`src/rtl/envelope_gain_pkg.sv`:
```
// Shared types and default sizing for the envelope gain stage.
package envelope_pkg;

    // Envelope phase. The numeric values are visible on state_o.
    typedef enum logic [1:0] {
        IDLE    = 2'd0,
        ATTACK  = 2'd1,
        SUSTAIN = 2'd2,
        RELEASE = 2'd3
    } env_state_e;

    localparam int DATA_WIDTH_DEF   = 24;
    localparam int GAIN_WIDTH_DEF   = 16;
    localparam int ATTACK_STEP_DEF  = 64;
    localparam int RELEASE_STEP_DEF = 16;

endpackage

```
`src/rtl/envelope_gain_env_ramp.sv`:
```
// Gain/state register with saturating attack and release steps.
// It advances only on a stereo-frame boundary, so both channels of a
// frame always see the same gain.
//
// state   | meaning
// --------+-----------------------------------------------
// IDLE    | gain is 0, output silenced
// ATTACK  | gate held, gain rising toward full scale
// SUSTAIN | gate held, gain pinned at full scale
// RELEASE | gate released, gain falling toward 0
module env_ramp
    import envelope_pkg::*;
#(
    parameter int gain_width_p   = GAIN_WIDTH_DEF,
    parameter int attack_step_p  = ATTACK_STEP_DEF,
    parameter int release_step_p = RELEASE_STEP_DEF
) (
    input  logic                    clk_i,
    input  logic                    reset_i,
    input  logic                    boundary_i,
    input  logic                    gate_i,
    output logic [gain_width_p-1:0] gain_o,
    output env_state_e              state_o
);

    // One extra bit on the attack sum so saturation is visible before wrap.
    localparam logic [gain_width_p:0]   attack_w_lp  = (gain_width_p+1)'(attack_step_p);
    localparam logic [gain_width_p:0]   max_w_lp     = {1'b0, {gain_width_p{1'b1}}};
    localparam logic [gain_width_p-1:0] release_n_lp = gain_width_p'(release_step_p);

    logic [gain_width_p-1:0] gain_q, gain_d;
    env_state_e              state_q, state_d;
    logic [gain_width_p:0]   up_sum;
    logic [gain_width_p-1:0] down_diff;

    // Next gain and phase, evaluated from the gate seen at the boundary beat.
    always_comb begin
        up_sum    = {1'b0, gain_q} + attack_w_lp;
        down_diff = gain_q - release_n_lp;
        gain_d    = gain_q;
        state_d   = state_q;
        if (boundary_i) begin
            if (gate_i) begin
                if (up_sum >= max_w_lp) begin
                    gain_d  = {gain_width_p{1'b1}};
                    state_d = SUSTAIN;
                end else begin
                    gain_d  = up_sum[gain_width_p-1:0];
                    state_d = ATTACK;
                end
            end else begin
                // Compare before subtracting so the floor at 0 never wraps.
                if (gain_q <= release_n_lp) begin
                    gain_d  = '0;
                    state_d = IDLE;
                end else begin
                    gain_d  = down_diff;
                    state_d = RELEASE;
                end
            end
        end
    end

    // Gain and phase registers.
    always_ff @(posedge clk_i) begin
        if (reset_i) begin
            gain_q  <= '0;
            state_q <= IDLE;
        end else begin
            gain_q  <= gain_d;
            state_q <= state_d;
        end
    end

    assign gain_o  = gain_q;
    assign state_o = state_q;

endmodule

```
`src/rtl/envelope_gain.sv`:
```
// Envelope stage between the tone generator and the I2S transmitter.
// A single output register carries the scaled sample; the multiplier
// sits in front of it so nothing on s_* reaches m_* combinationally.
module envelope_gain
    import envelope_pkg::*;
#(
    parameter int data_width_p   = DATA_WIDTH_DEF,
    parameter int gain_width_p   = GAIN_WIDTH_DEF,
    parameter int attack_step_p  = ATTACK_STEP_DEF,
    parameter int release_step_p = RELEASE_STEP_DEF
) (
    input  logic                    clk_i,
    input  logic                    reset_i,
    input  logic                    gate_i,
    input  logic [data_width_p-1:0] s_data_i,
    input  logic                    s_valid_i,
    output logic                    s_ready_o,
    input  logic                    s_last_i,
    output logic [data_width_p-1:0] m_data_o,
    output logic                    m_valid_o,
    input  logic                    m_ready_i,
    output logic                    m_last_o,
    output logic [gain_width_p-1:0] gain_o,
    output logic [1:0]              state_o
);

    localparam int prod_width_lp = data_width_p + gain_width_p + 1;

    logic                           accept;
    logic                           frame_boundary;
    logic [gain_width_p-1:0]        gain_cur;
    env_state_e                     env_state;
    logic signed [prod_width_lp-1:0] data_ext;
    logic signed [prod_width_lp-1:0] gain_ext;
    logic signed [prod_width_lp-1:0] product;

    logic [data_width_p-1:0] m_data_q, m_data_d;
    logic                    m_valid_q, m_valid_d;
    logic                    m_last_q, m_last_d;

    // Ready is held low during reset so nothing is accepted into a register being cleared.
    assign s_ready_o      = ~reset_i & (~m_valid_q | m_ready_i);
    assign accept         = s_valid_i & s_ready_o;
    assign frame_boundary = accept & s_last_i;

    // The boundary beat itself is scaled with the gain in effect before the update.
    env_ramp #(
        .gain_width_p   (gain_width_p),
        .attack_step_p  (attack_step_p),
        .release_step_p (release_step_p)
    ) u_env_ramp (
        .clk_i      (clk_i),
        .reset_i    (reset_i),
        .boundary_i (frame_boundary),
        .gate_i     (gate_i),
        .gain_o     (gain_cur),
        .state_o    (env_state)
    );

    // Gain is treated as a positive signed value; the product cannot overflow.
    always_comb begin
        data_ext = prod_width_lp'(signed'(s_data_i));
        gain_ext = prod_width_lp'(signed'({1'b0, gain_cur}));
        product  = data_ext * gain_ext;
    end

    // Output register: load on accept, drain when the sink takes the beat.
    always_comb begin
        m_data_d  = m_data_q;
        m_last_d  = m_last_q;
        m_valid_d = m_valid_q;
        if (accept) begin
            m_data_d  = data_width_p'(product >>> gain_width_p);
            m_last_d  = s_last_i;
            m_valid_d = 1'b1;
        end else if (m_ready_i) begin
            m_valid_d = 1'b0;
        end
    end

    // Output register flops; reset drops any beat in flight.
    always_ff @(posedge clk_i) begin
        if (reset_i) begin
            m_data_q  <= '0;
            m_last_q  <= 1'b0;
            m_valid_q <= 1'b0;
        end else begin
            m_data_q  <= m_data_d;
            m_last_q  <= m_last_d;
            m_valid_q <= m_valid_d;
        end
    end

    assign m_data_o  = m_data_q;
    assign m_last_o  = m_last_q;
    assign m_valid_o = m_valid_q;
    assign gain_o    = gain_cur;
    assign state_o   = env_state;

endmodule

```
`config.mk`:
```
export PLATFORM = ihp-sg13g2
export DESIGN_NAME = envelope_gain
export DESIGN_NICKNAME = d
export VERILOG_FILES = /design/src/rtl/envelope_gain_pkg.sv /design/src/rtl/envelope_gain_env_ramp.sv /design/src/rtl/envelope_gain.sv
export SDC_FILE = /design/constraint.sdc
export NUM_CORES = 1
export LEC_CHECK = 0
export ABC_CLOCK_PERIOD_IN_PS = 9400
export BUFFER_PORTS_ARGS = -buffer_cell sg13g2_buf_2
export CORE_MARGIN = 24
export CORE_UTILIZATION = 50
export CTS_BUF_LIST = sg13g2_buf_8
export CTS_CLUSTER_SIZE = 5
export DETAILED_ROUTE_END_ITERATION = 10
export GPL_TIMING_DRIVEN = 0
export PLACE_DENSITY = 0.62
export RECOVER_POWER = 50
export SETUP_SLACK_MARGIN = 0.02
export SYNTH_ARGS = -nofsm -noshare
export SYNTH_HDL_FRONTEND = slang
export SYNTH_SLANG_ARGS = --single-unit
```
`constraint.sdc`:
```
create_clock -name clk_i -period 9.4 [get_ports clk_i]
set_input_delay 1.41 -clock clk_i [delete_from_list [all_inputs] [get_ports clk_i]]
set_output_delay 1.41 -clock clk_i [all_outputs]
set_load 0.01 [all_outputs]
```
## Yosys cells after proc, flatten, opt, wreduce, memory -nomap -nowiden

Index checks and enable logic that the tools add are counted.
W data, S select, Z words.

- Bits in registers: 44
- Input bits: 30

- $add $sub $neg: 2
- Multiply operators: 1
- Order comparisons: 2
- Mux-type cells: 8
- Bitwise logic cells: 6
- Reduce and logical (&&, ||, !) cells: 1

Operator list:

| operator | number |
|---|---|
| $mux W16 | 3 |
| $mul A24 B17 Y40 | 1 |
| $add A16 B7 Y17 const B | 1 |
| $ge A17 B16 Y1 const B | 1 |
| $le A16 B5 Y1 const B | 1 |
| $sub A16 B5 Y16 const B | 1 |
| $mux W2 | 3 |
| $and A1 B1 Y1 | 3 |
| $mux W1 | 2 |
| $not A1 Y1 | 2 |
| $reduce_bool A2 Y1 | 1 |
| $or A1 B1 Y1 | 1 |

## Depth between registers and ports, before layout

Gate-level depths: netlist of run 1.

- Word-level depth: 5
- Mapped depth: 34
- Gate-level depth less buffers: 24

## Hierarchy

From an unflattened synthesis of run 1, not the netlist that was laid out.

- Cells, all modules: 3803
- Area, all modules: 40845.4 µm²

Modules (own cells, without submodules):

| module | instances | cells an instance | area an instance (µm²) |
|---|---|---|---|
| envelope_gain | 1 | 3642 | 38722.7 |
| env_ramp | 1 | 161 | 2122.7 |

## Worst setup path after synthesis of run 1

Ideal clock, no wire load.

- Path kind: input to register
- From: input port s_data_i[6]
- To: register m_data_q[23], in the netlist m_data_o[23]
- Library setup time: 0.118 ns
- Data arrival time: 4.784 ns
- Required time: 9.282 ns
- Setup slack: 4.497 ns
- Cell stages on the path: 28
- Cell sequence: buf_8 > buf_16 > buf_16 > nand2_1 > xor2_1 > xnor2_1 > xor2_1 > xnor2_1 > mux2_1 > or3_1 > xnor2_1 > xnor2_1 > xor2_1 > mux2_1 > o21ai_1 > a21o_1 > a221oi_1 > or4_1 > buf_4 > a221oi_1 > o21ai_1 > a21oi_2 > a221oi_1 > nor3_1 > o21ai_1 > o21ai_1 > xnor2_1 > mux2_1

- Word-level cells in the longest chain between the ends: 1

RTL lines:

| item | RTL line | source |
|---|---|---|
| start: declaration | envelope_gain.sv:15 | `input logic [data_width_p-1:0] s_data_i,` |
| $mul A24 B17 Y40 | envelope_gain.sv:64 | `product = data_ext * gain_ext;` |
| end signal: assignment | envelope_gain.sv:88 | `m_data_q <= m_data_d;` |
| end: declaration | envelope_gain.sv:37 | `logic [data_width_p-1:0] m_data_q, m_data_d;` |

No other way between the ends.
A chain may end at the register's enable or synchronous reset.

## Worst setup path after layout of run 1

- From: input port s_data_i[9]
- To: register m_data_q[23], in the netlist m_data_o[23]

Same word-level chain as after synthesis.

==> results of run 1 <==
cell usage after synthesis (all sizes together):
master,instances
nand2,559
xnor2,470
buf,444
o21ai,424
nor2,266
a21oi,255
xor2,167
a22oi,127
a21o,121
nand3,95
nand4,92
inv,90
nand2b,87
nor3,87
and2,76
or2,73
nor2b,47
dfrbpq,41
a221oi,39
nand3b,38
and3,32
mux2,30
or3,24
and4,22
nor4,16
or4,8
tiehi,1
layout make-up:
| cell class | count | share of cell area |
|---|---|---|
| Timing Repair Buffer | 269 | 0.0450 |
| Tie cell | 41 | 0.00682 |
| Buffer | 444 | 0.136 |
| Clock buffer | 9 | 0.00486 |
| Clock inverter | 7 | 0.000873 |
| Inverter | 90 | 0.0115 |
| Sequential cell | 41 | 0.0460 |
| Multi-Input combinational cell | 3155 | 0.749 |
critical path, delay by kind of cell:
family | cells | cell delay, ns
buffers and inverters | 11 | 1.82
AO/OA/AOI/OAI | 10 | 1.77
AND/OR/NAND/NOR | 6 | 1.20
XOR/XNOR | 4 | 0.79
multiplexers | 1 | 0.12
sequential cells by signal (all words and copies together), names as in the netlist:
signal and flops:
m_data_o 24, u_env_ramp.gain_o 13, u_env_ramp.state_o 2, m_last_o 1, m_valid_o 1
routing by layer:
metal / wire, um / vias to the layer above / GRT usage
Metal1: - / 13141 / -
Metal5: 1530 / - / 0.00308
Metal3: 62400 / 1622 / 0.259
Metal2: 55000 / 12659 / 0.328
Metal4: 12400 / 120 / 0.0150
cells by family after synthesis:
logic type | count (synthesis)
AOI/OAI and AO/OA | 966
other | 1
xor gates and xnor gates | 637
buffers and inverters | 534
DFF | 41
and+or+nand+nor | 1522
muxes | 30
per-stage QoR:
step / util / setup slack, ns / power (mW)
global placement: 0.516 / 3.19 / 0.750
CTS: 0.538 / 2.30 / 0.912
detailed placement: 0.535 / 2.10 / 0.784
finish: 0.537 / 2.31 / 0.921
global route: 0.537 / 1.77 / 0.972
floorplan: - / 4.50 / 0.643
path summary, 6_finish.rpt:
| check | start | endpoint | slack, ns | cells past startpoint |
|---|---|---|---|---|
| setup / recovery | s_data_i[9] | m_data_o[23]$_SDFFE_PP0P_ | 2.31 | 32 |
| hold reg to reg | m_data_o[20]$_SDFFE_PP0P_ | m_data_o[20]$_SDFFE_PP0P_ | 0.30 | 2 |
| hold / removal | m_data_o[20]$_SDFFE_PP0P_ | m_data_o[20]$_SDFFE_PP0P_ | 0.30 | 2 |
| setup reg to reg | u_env_ramp.gain_o[2]$_SDFFE_PP0P_ | m_data_o[23]$_SDFFE_PP0P_ | 2.71 | 34 |
where the power goes:
group	total, mW	internal [mW]	switching, mW
Combinational	0.539	0.214	0.325
Clock	0.127	0.0726	0.0528
Sequential	0.254	0.251	0.00355
==> results_tabular.tex, run 1 <==
\begin{tabular}{lr}
\hline
Metric & Value \\
\hline
\multicolumn{2}{l}{\textbf{Run status}} \\
\quad Run status & completed \\
\multicolumn{2}{l}{\textbf{Drt}} \\
\quad Overall via count from detail\_route & 27,542 \\
\quad Routed WL per cell & 32.4 um \\
\quad Number of violations reported at the end of detailed-routing iteration 0 & 2,333 \\
\quad First-pass iteration count of the detailed router & 7 \\
\quad Routed Antenna Nets & 0 \\
\quad Total length of routed wires & between 100 and 150 mm \\
\quad Remaining DRCs & 0 \\
\quad Via count normalized by instance count & 6.79 \\
\multicolumn{2}{l}{\textbf{Placement}} \\
\quad Cell area reported after detailed placement & 43,500 sq um \\
\quad Port-buffer cells & 50 \\
\quad Inst Count DP & 4,040 \\
\quad Detailed placement HPWL & 115 mm \\
\quad GP Congestion & 0.547 \\
\multicolumn{2}{l}{\textbf{Die}} \\
\quad Core Box Area & 81,200 sq um \\
\quad Vertical die dimension & between 300 and 400 um \\
\quad Initial core utilization & 0.507 \\
\quad Die area & 112,000 sq um \\
\quad Taps Inserted & 0 \\
\quad Top-Level Pins & 75 \\
\quad Core Rows & 75 \\
\quad Die boundary width & 335 um \\
\multicolumn{2}{l}{\textbf{Global routing}} \\
\quad First-pass GRT wire length & 191 mm \\
\quad All-layer global routing usage & 0.150 \\
\quad Vias in the first global route & approximately 25,000 \\
\quad Total congestion overflow after global routing & 0 \\
\quad Initial antenna violation count & 0 \\
\quad Maximum number of pins on one net before global-route repair & 9 \\
\multicolumn{2}{l}{\textbf{Worst setup path}} \\
\quad Endpoint type of the worst setup path & flop \\
\quad Worst Path Max Fanout & 8 \\
\quad Crit Path Class & in2reg \\
\quad Critical Path RT & 9.46 ns \\
\quad Worst endpoint data arrival time & 7.15 ns \\
\quad CP Launch Type & primary input \\
\quad Longest individual stage delay on the worst path & 0.42 ns \\
\quad Max stage delay cell, worst path & sg13g2\_nor3\_1 \\
\multicolumn{2}{l}{\textbf{Timing}} \\
\quad Transition time at the pin with the least slew margin & 0.508 ns \\
\quad Final-layout worst hold slack & 0.295 ns \\
\quad Worst setup skew after layout & 0.00645 ns \\
\quad Final worst path period share & 0.754 \\
\quad Fin. max-slew vios & 0 \\
\quad Worst-case headroom to the max-slew limit & 0.798 \\
\quad Fin Setup TNS & 0 ns \\
\quad Unrepaired setup endpoints after global routing & false \\
\quad Final Hold Vio Count & 0 \\
\quad Post-layout min period & 7.09 ns \\
\quad Pins over their fanout limit & 0 \\
\quad Maximum frequency from static timing analysis & 141 MHz \\
\quad Final setup violation count & 0 \\
\multicolumn{2}{l}{\textbf{CTS}} \\
\quad Buffer cell driving the clock tree root & sg13g2\_buf\_8 \\
\quad Maximum buffer depth of the clock tree & 2 \\
\quad Clock slew at the register clock pins of the worst setup and hold paths & 0.03 ns \\
\quad Number of hold-repair buffers added at the cts stage & 0 \\
\quad Post-CTS Setup Inserts & 0 \\
\quad Number of gates resized after cts & 0 \\
\quad Worst-Skew Late Latency & 0.19 ns \\
\quad Clk sinks & 41 \\
\quad Clock buffer count from CTS & 9 \\
\quad H-tree depth reported by CTS & 3 \\
\quad CTS tree & built \\
\multicolumn{2}{l}{\textbf{Yosys}} \\
\quad Number of register bits inferred by synthesis & 41 \\
\quad Post-synthesis share of cell area spent on and, or, nand and nor gates & 0.320 \\
\quad Post-synth top area cell & sg13g2\_xnor2\_1 \\
\quad Mux cell area share after synthesis & 0.0132 \\
\quad Biggest area contributors in the synthesized netlist & sg13g2\_xnor2\_1 17\%, sg13g2\_nand2\_1 9.7\%, sg13g2\_o21ai\_1 9.3\%, sg13g2\_xor2\_1 5.9\%, sg13g2\_a21oi\_1 5.4\% \\
\quad Number of distinct library cells after synthesis & 38 \\
\quad Post-Synthesis Mean Instance Area & 11.0 sq um \\
\quad Synthesized-area fraction occupied by ao, oa, aoi and oai cells & 0.236 \\
\quad Sequential share of the synthesized area & 0.0488 \\
\quad Main combinational cell family by area after synthesis & simple AND/OR/NAND/NOR gates \\
\quad Share of the synthesized area in the top cell type & 0.166 \\
\quad Xor/xnor share of the synthesized area & 0.225 \\
\quad Syn Std Cell Area & between 40,000 and 50,000 sq um \\
\quad Synthesized instance count & 3,731 \\
\quad Number of warnings printed during yosys synthesis & 1 \\
\multicolumn{2}{l}{\textbf{Run}} \\
\quad Number of max-capacitance violations reported & 0 \\
\multicolumn{2}{l}{\textbf{Pwr}} \\
\quad Worst IR drop on VDD & 3.85 mV \\
\quad Static leakage power & 2550 nW \\
\quad Power per Cell Area & 21.1 nW/um\^{}2 \\
\multicolumn{2}{l}{\textbf{Final layout}} \\
\quad Post-route non-filler standard cell count & roughly 4,000 \\
\quad Area taken by multi-input logic gates & between 30,000 and 40,000 sq um \\
\quad Area overhead of the layout relative to synthesis & 6.09\% \\
\quad Layout Nets & 4,081 \\
\quad Final Instance Area & $\sim$44,000 sq um \\
\quad Seq. cell area & 2010 sq um \\
\quad Fraction of layout cells with a size suffix above 1 & 0.0722 \\
\quad Most used cells in the layout excluding fill and tap cells & 551 x sg13g2\_nand2\_1, 472 x sg13g2\_buf\_1, 470 x sg13g2\_xnor2\_1 \\
\quad Inserted Diodes & 0 \\
\quad Leading cell type in the layout, fill and taps excluded & sg13g2\_nand2\_1 \\
\quad Final-layout fill cell count & around 5,100 \\
\multicolumn{2}{l}{\textbf{Min path}} \\
\quad Worst hold-check path type & reg2reg \\
\hline
\end{tabular}
Power figures use the tool's default switching activity.
==> inputs of run 2 (changes only) <==
- ABC_CLOCK_PERIOD_IN_PS: 9400 -> 6100
- PLACE_DENSITY: 0.62 -> 0.65
- clock period: 9.4 -> 6.1 ns (I/O delays scaled with it)
==> run 2 against run 1 <==
Against the previous run: setup slack lost 2.0 ns; routed wire length down 4.4%; sequential power up 54%; combinational power increased by 55%; cell count is 0.47% higher; cell area rose by 0.49%; count of clock-buffer cells in the layout stayed put; sequential share of layout area barely moved; register-to-register slack got worse by 2.1 ns; non-clock buffer count up 19; largest power group unchanged.
==> results_tabular.tex, run 2 (same netlist as run 1, synthesis figures left out) <==
\begin{tabular}{lr}
\hline
Metric & Value \\
\hline
\multicolumn{2}{l}{\textbf{Run status}} \\
\quad Run status & completed \\
\multicolumn{2}{l}{\textbf{Die}} \\
\quad Die area & around 110,000 sq um \\
\quad Top-Level Pins & 75 \\
\quad Initial core utilization & 0.507 \\
\quad Core Rows & 75 \\
\quad Die boundary width & 335 um \\
\quad Vertical die dimension & between 300 and 400 um \\
\quad Taps Inserted & 0 \\
\quad Core Box Area & 81,200 sq um \\
\multicolumn{2}{l}{\textbf{CTS}} \\
\quad CTS tree & built \\
\quad Clock slew at the register clock pins of the worst setup and hold paths & approximately 0.03 ns \\
\quad Buffer cell driving the clock tree root & sg13g2\_buf\_8 \\
\quad Clk sinks & 41 \\
\quad Maximum buffer depth of the clock tree & 2 \\
\quad H-tree depth reported by CTS & 3 \\
\quad Clock buffer count from CTS & 9 \\
\quad Worst-Skew Late Latency & 0.21 ns \\
\multicolumn{2}{l}{\textbf{Global routing}} \\
\quad Maximum number of pins on one net before global-route repair & 9 \\
\quad Vias in the first global route & 25,421 \\
\quad First-pass GRT wire length & 184 mm \\
\quad Initial antenna violation count & 0 \\
\quad Total congestion overflow after global routing & 0 \\
\quad All-layer global routing usage & 0.143 \\
\multicolumn{2}{l}{\textbf{Placement}} \\
\quad Inst Count DP & 4,040 \\
\quad GP Congestion & 0.572 \\
\quad Detailed placement HPWL & roughly 110 mm \\
\quad Port-buffer cells & 50 \\
\multicolumn{2}{l}{\textbf{Final layout}} \\
\quad Flip-flop count of the largest register, all copies and words added & 24 \\
\quad Leading cell type in the layout, fill and taps excluded & sg13g2\_nand2\_1 \\
\quad Area taken by multi-input logic gates & around 33,000 sq um \\
\quad Utilization after layout & 0.540 \\
\quad Layout Nets & 4,100 \\
\quad Final-layout fill cell count & 5,133 \\
\quad Seq. cell area & around 2000 sq um \\
\quad Inserted Diodes & 0 \\
\quad Fraction of layout cells with a size suffix above 1 & 0.0793 \\
\quad Post-route non-filler standard cell count & $\sim$4,100 \\
\quad Area overhead of the layout relative to synthesis & 6.61\% \\
\quad Most used cells in the layout excluding fill and tap cells & 550 x sg13g2\_nand2\_1, 470 x sg13g2\_xnor2\_1, 464 x sg13g2\_buf\_1 \\
\multicolumn{2}{l}{\textbf{Pwr}} \\
\quad Worst IR drop on VDD & between 2 and 3 mV \\
\quad Power per Cell Area & roughly 33 nW/um\^{}2 \\
\quad Static leakage power & 2520 nW \\
\multicolumn{2}{l}{\textbf{Drt}} \\
\quad Routed Antenna Nets & 0 \\
\quad Via count normalized by instance count & 6.61 \\
\quad Number of violations reported at the end of detailed-routing iteration 0 & 2,512 \\
\quad Overall via count from detail\_route & 26,928 \\
\quad First-pass iteration count of the detailed router & 7 \\
\quad Remaining DRCs & 0 \\
\quad Routed WL per cell & 30.8 um \\
\quad Total length of routed wires & 126 mm \\
\multicolumn{2}{l}{\textbf{Timing}} \\
\quad Pins over their fanout limit & 0 \\
\quad Final-layout worst hold slack & 0.292 ns \\
\quad Worst-case headroom to the max-slew limit & 0.828 \\
\quad Post-layout min period & 5.84 ns \\
\quad Fin. max-slew vios & 0 \\
\quad Final setup violation count & 0 \\
\quad Final worst path period share & 0.957 \\
\quad Final Hold Vio Count & 0 \\
\quad Maximum frequency from static timing analysis & around 170 MHz \\
\quad Transition time at the pin with the least slew margin & 0.431 ns \\
\quad Worst setup skew after layout & 0.0171 ns \\
\quad Unrepaired setup endpoints after global routing & false \\
\multicolumn{2}{l}{\textbf{Worst setup path}} \\
\quad Total stage count of the critical path & 32 \\
\quad Worst R2R Path Depth & 33 \\
\quad Worst Path Max Fanout & 8 \\
\quad Endpoint type of the worst setup path & flop \\
\quad Total buffers and inverters traversed by the critical path & 13 \\
\quad Reg-to-Reg Start & u\_env\_ramp.gain\_o[2]\$\_SDFFE\_PP0P\_ \\
\quad Cell class contributing the biggest share of worst-path delay & buffers and inverters \\
\quad CP Launch Type & primary input \\
\quad Longest individual stage delay on the worst path & between 0.3 and 0.4 ns \\
\quad Max stage delay cell, worst path & sg13g2\_a21oi\_1 \\
\quad Crit Path Class & in2reg \\
\quad Critical Path RT & 6.18 ns \\
\quad Origin of the worst setup path & s\_data\_i[15] \\
\quad Worst endpoint data arrival time & 5.92 ns \\
\multicolumn{2}{l}{\textbf{Min path}} \\
\quad Hold Startpoint & m\_data\_o[10]\$\_SDFFE\_PP0P\_ \\
\quad Worst hold stages & 2 \\
\quad Worst hold-check path type & reg2reg \\
\multicolumn{2}{l}{\textbf{Run}} \\
\quad Number of max-capacitance violations reported & 0 \\
\hline
\end{tabular}
==> run 2: final timing paths <==
kind / to / slack [ns]
max: m_data_o[23]$_SDFFE_PP0P_ / 0.26
min: m_data_o[10]$_SDFFE_PP0P_ / 0.29
max reg2reg: m_data_o[23]$_SDFFE_PP0P_ / 0.57
min reg2reg: m_data_o[10]$_SDFFE_PP0P_ / 0.29
==> run 2: area by class of cell <==
class	instances	share of cell area
Multi-Input combinational cell	3155	0.745
Buffer	444	0.136
Timing Repair Buffer	288	0.0493
Sequential cell	41	0.0458
Inverter	90	0.0114
Tie cell	41	0.00678
Clock buffer	9	0.00484
Clock inverter	7	0.000869
==> run 2: worst register-to-register path: cells and delay by family, from the launching register on <==
kind,cells,stage delay (ns)
simple gates,4,0.76
xor+xnor,2,0.40
buf+inv,18,2.98
mux,1,0.14
flops,1,0.24
compound gates,8,0.91
==> run 2: repair_timing <==
action                                  in CTS  in global routing
hold buffers                                 0                  0
resized for setup                            0                 20
pin swaps                                    4                 14
setup buffers                                4                 15
endpoints found under the setup margin       3                  7
==> run 2: per-layer routing <==
metal   track usage  up-vias  wire (um)
Metal1            -    13185          -
Metal2        0.302    12231      51100
Metal3        0.258     1381      60800
Metal4       0.0130      131      11700
Metal5      0.00417        -       1990
==> run 2: stage by stage <==
stage	setup WS [ns]	TNS [ns]	power (mW)	cell area, sq um
finish	0.262	0	1.44	43900
global placement	0.292	0	1.17	41900
global route	0.0200	0	1.52	43900
CTS	0.0633	0	1.42	43800
detailed placement	-0.451	-1.32	1.20	43500
floorplan	1.69	0	0.990	41400
==> run 2: report_power, final <==
| group | internal, mW | switching, mW |
|---|---|---|
| registers | 0.386 | 0.00546 |
| logic | 0.335 | 0.497 |
| clock network | 0.112 | 0.101 |
| total | 0.833 | 0.604 |
==> inputs of run 3 (changes only) <==
==> constraint.sdc (replaced) <==
create_clock -name clk_i -period 6.1 [get_ports clk_i]
set_input_delay 0.915 -clock clk_i [delete_from_list [all_inputs] [get_ports clk_i]]
set_output_delay 0.915 -clock clk_i [all_outputs]
set_load 0.1 [all_outputs]
==> run 3 against run 2 <==
Against the previous run: cell count did not move; global-route usage unchanged; sequential share of layout area barely moved; combinational power up 6.5%; first-iteration DRC count stayed put; cell area is essentially flat; setup slack about the same.
==> results_tabular.tex, run 3 (same netlist as run 1, synthesis figures left out) <==
\begin{tabular}{lr}
\hline
Metric & Value \\
\hline
\multicolumn{2}{l}{\textbf{Timing}} \\
\quad Worst setup slack after layout & 0.261 ns \\
\quad Transition time at the pin with the least slew margin & 0.448 ns \\
\quad Final setup violation count & 0 \\
\quad Worst setup skew after layout & 0.0173 ns \\
\quad Pins over their fanout limit & 0 \\
\quad Final Hold Vio Count & 0 \\
\quad Maximum frequency from static timing analysis & 171 MHz \\
\quad Worst-case headroom to the max-slew limit & 0.821 \\
\quad Fin. max-slew vios & 0 \\
\quad Post-layout min period & 5.84 ns \\
\quad Final worst path period share & 0.957 \\
\quad Unrepaired setup endpoints after global routing & false \\
\quad Fin Setup TNS & 0 ns \\
\multicolumn{2}{l}{\textbf{Worst setup path}} \\
\quad End point of the critical path & m\_data\_o[23]\$\_SDFFE\_PP0P\_ \\
\quad Reg-to-Reg Start & u\_env\_ramp.gain\_o[2]\$\_SDFFE\_PP0P\_ \\
\quad Longest individual stage delay on the worst path & between 0.3 and 0.4 ns \\
\quad Max stage delay cell, worst path & sg13g2\_a21oi\_1 \\
\quad Worst Path Max Fanout & 8 \\
\quad Worst endpoint data arrival time & 5.92 ns \\
\quad Setup slack on the worst flop-to-flop path & 0.57 ns \\
\quad Critical Path RT & 6.18 ns \\
\quad Endpoint type of the worst setup path & flop \\
\quad Origin of the worst setup path & s\_data\_i[15] \\
\quad Crit Path Class & in2reg \\
\quad Worst R2R Path Depth & 33 \\
\quad Critical R2R Capture & m\_data\_o[23]\$\_SDFFE\_PP0P\_ \\
\quad CP Launch Type & primary input \\
\multicolumn{2}{l}{\textbf{Final layout}} \\
\quad Inserted Diodes & 0 \\
\quad Most used cells in the layout excluding fill and tap cells & 550 x sg13g2\_nand2\_1, 470 x sg13g2\_xnor2\_1, 463 x sg13g2\_buf\_1 \\
\quad Final-layout fill cell count & 5,132 \\
\quad Fraction of layout cells with a size suffix above 1 & 0.0795 \\
\quad Layout Nets & 4,100 \\
\quad Flip-flop count of the largest register, all copies and words added & 24 \\
\quad Final Instance Area & 43,900 sq um \\
\quad Utilization after layout & 0.540 \\
\quad Area overhead of the layout relative to synthesis & 6.62\% \\
\quad Leading cell type in the layout, fill and taps excluded & sg13g2\_nand2\_1 \\
\multicolumn{2}{l}{\textbf{Drt}} \\
\quad Wire length on Metal3 & 60.9 mm \\
\quad Routed Metal2 length & $\sim$50 mm \\
\quad First-pass iteration count of the detailed router & 7 \\
\quad Remaining DRCs & 0 \\
\quad Total length of routed wires & $\sim$130 mm \\
\quad Routed Antenna Nets & 0 \\
\quad Overall via count from detail\_route & around 27,000 \\
\quad Via count normalized by instance count & between 6 and 7 \\
\quad Uppermost metal layer occupied by signal nets & Metal5 \\
\quad Length of routed Metal4 wiring & between 10 and 15 mm \\
\quad Routed WL per cell & 30.8 um \\
\quad Number of violations reported at the end of detailed-routing iteration 0 & about 2,500 \\
\multicolumn{2}{l}{\textbf{CTS}} \\
\quad Buffer cell driving the clock tree root & sg13g2\_buf\_8 \\
\quad H-tree depth reported by CTS & 3 \\
\quad Clock slew at the register clock pins of the worst setup and hold paths & $\sim$0.030 ns \\
\quad CTS tree & built \\
\quad Worst-Skew Late Latency & approximately 0.21 ns \\
\quad Clock buffer count from CTS & 9 \\
\quad Maximum buffer depth of the clock tree & 2 \\
\quad Clk sinks & 41 \\
\multicolumn{2}{l}{\textbf{Die}} \\
\quad Core Rows & 75 \\
\quad Top-Level Pins & between 70 and 80 \\
\quad Core Box Area & 81,200 sq um \\
\quad Initial core utilization & 0.507 \\
\quad Die boundary width & 335 um \\
\quad Die area & between 100,000 and 150,000 sq um \\
\quad Vertical die dimension & 335 um \\
\quad Taps Inserted & 0 \\
\multicolumn{2}{l}{\textbf{Min path}} \\
\quad Worst hold-check path type & reg2reg \\
\multicolumn{2}{l}{\textbf{Run status}} \\
\quad Run status & completed \\
\multicolumn{2}{l}{\textbf{Placement}} \\
\quad GP Congestion & $\sim$0.57 \\
\quad Detailed placement HPWL & 108 mm \\
\quad Worst slack, placed & -0.451 ns \\
\quad Port-buffer cells & 50 \\
\quad Cell area reported after detailed placement & 43,500 sq um \\
\multicolumn{2}{l}{\textbf{Global routing}} \\
\quad Initial antenna violation count & 0 \\
\quad Maximum number of pins on one net before global-route repair & 9 \\
\quad First-pass GRT wire length & 184 mm \\
\quad All-layer global routing usage & 0.143 \\
\quad Vias in the first global route & around 25,000 \\
\quad Total congestion overflow after global routing & 0 \\
\multicolumn{2}{l}{\textbf{Pwr}} \\
\quad Power per Cell Area & 34.0 nW/um\^{}2 \\
\quad Total power of the final layout & roughly 1.5 mW \\
\quad Worst IR drop on VDD & 2.65 mV \\
\quad Static leakage power & 2530 nW \\
\multicolumn{2}{l}{\textbf{Run}} \\
\quad Number of max-capacitance violations reported & 0 \\
\hline
\end{tabular}
run 3: changes by cell type in the layout (fill, tap and decap cells not counted):
cell / previous run / this run
sg13g2_buf_1: 464 / 463
sg13g2_buf_2: 120 / 121
run 3: through the flow:
step | cells | hold WS (ns)
after global routing | 4075 | 0.306
final | 4075 | 0.292
after floorplan | 3771 | 0.552
after global placement | 3821 | 0.285
after detailed placement | 4040 | 0.286
after CTS | 4060 | 0.298
run 3: worst min path at each step:
stage                              startpoint                        end  slack (ns)  depth (start not counted)
floorplan               m_last_o$_SDFFE_PP0P_      m_last_o$_SDFFE_PP0P_        0.55                          2
global placement    m_data_o[17]$_SDFFE_PP0P_  m_data_o[17]$_SDFFE_PP0P_        0.29                          2
detailed placement   m_data_o[6]$_SDFFE_PP0P_   m_data_o[6]$_SDFFE_PP0P_        0.29                          2
CTS                 m_data_o[17]$_SDFFE_PP0P_  m_data_o[17]$_SDFFE_PP0P_        0.30                          2
global route         m_data_o[6]$_SDFFE_PP0P_   m_data_o[6]$_SDFFE_PP0P_        0.31                          2
finish              m_data_o[10]$_SDFFE_PP0P_  m_data_o[10]$_SDFFE_PP0P_        0.29                          2
run 3: report_power, final:
part / total (mW) / internal [mW] / switching [mW]
sequential: 0.391 / 0.386 / 0.00546
clock: 0.215 / 0.112 / 0.101
combinational: 0.887 / 0.335 / 0.551
run 3: repair_timing:
item | CTS | global route
hold buffers | 0 | 0
gates resized for setup | 0 | 20
pin swaps | 4 | 14
setup buffers | 4 | 15
setup endpoints to repair | 3 | 7
run 3: area by class of cell:
class / instances / area (sq um) / share of cell area
clock inverters: 7 / 38.1 / 0.000868
tie cells: 41 / 298 / 0.00678
multi-input cells: 3155 / 32700 / 0.745
repair buffers: 288 / 2170 / 0.0494
inverters: 90 / 501 / 0.0114
flip-flops and latches: 41 / 2010 / 0.0458
plain buffers: 444 / 5950 / 0.136
clock buffers: 9 / 212 / 0.00484
run 3: worst max-delay path: cells and delay by family:
family | cells | cell delay, ns
buffers and inverters | 13 | 2.01
xor gates and xnor gates | 7 | 1.34
AOI/OAI and AO/OA | 8 | 1.06
and+or+nand+nor | 3 | 0.45
muxes | 1 | 0.14
run 3: per-layer routing:
metal / vias up / track usage
Metal1: 13183 / -
Metal2: 12233 / 0.302
Metal3: 1382 / 0.258
Metal4: 130 / 0.0130
Metal5: - / 0.00417
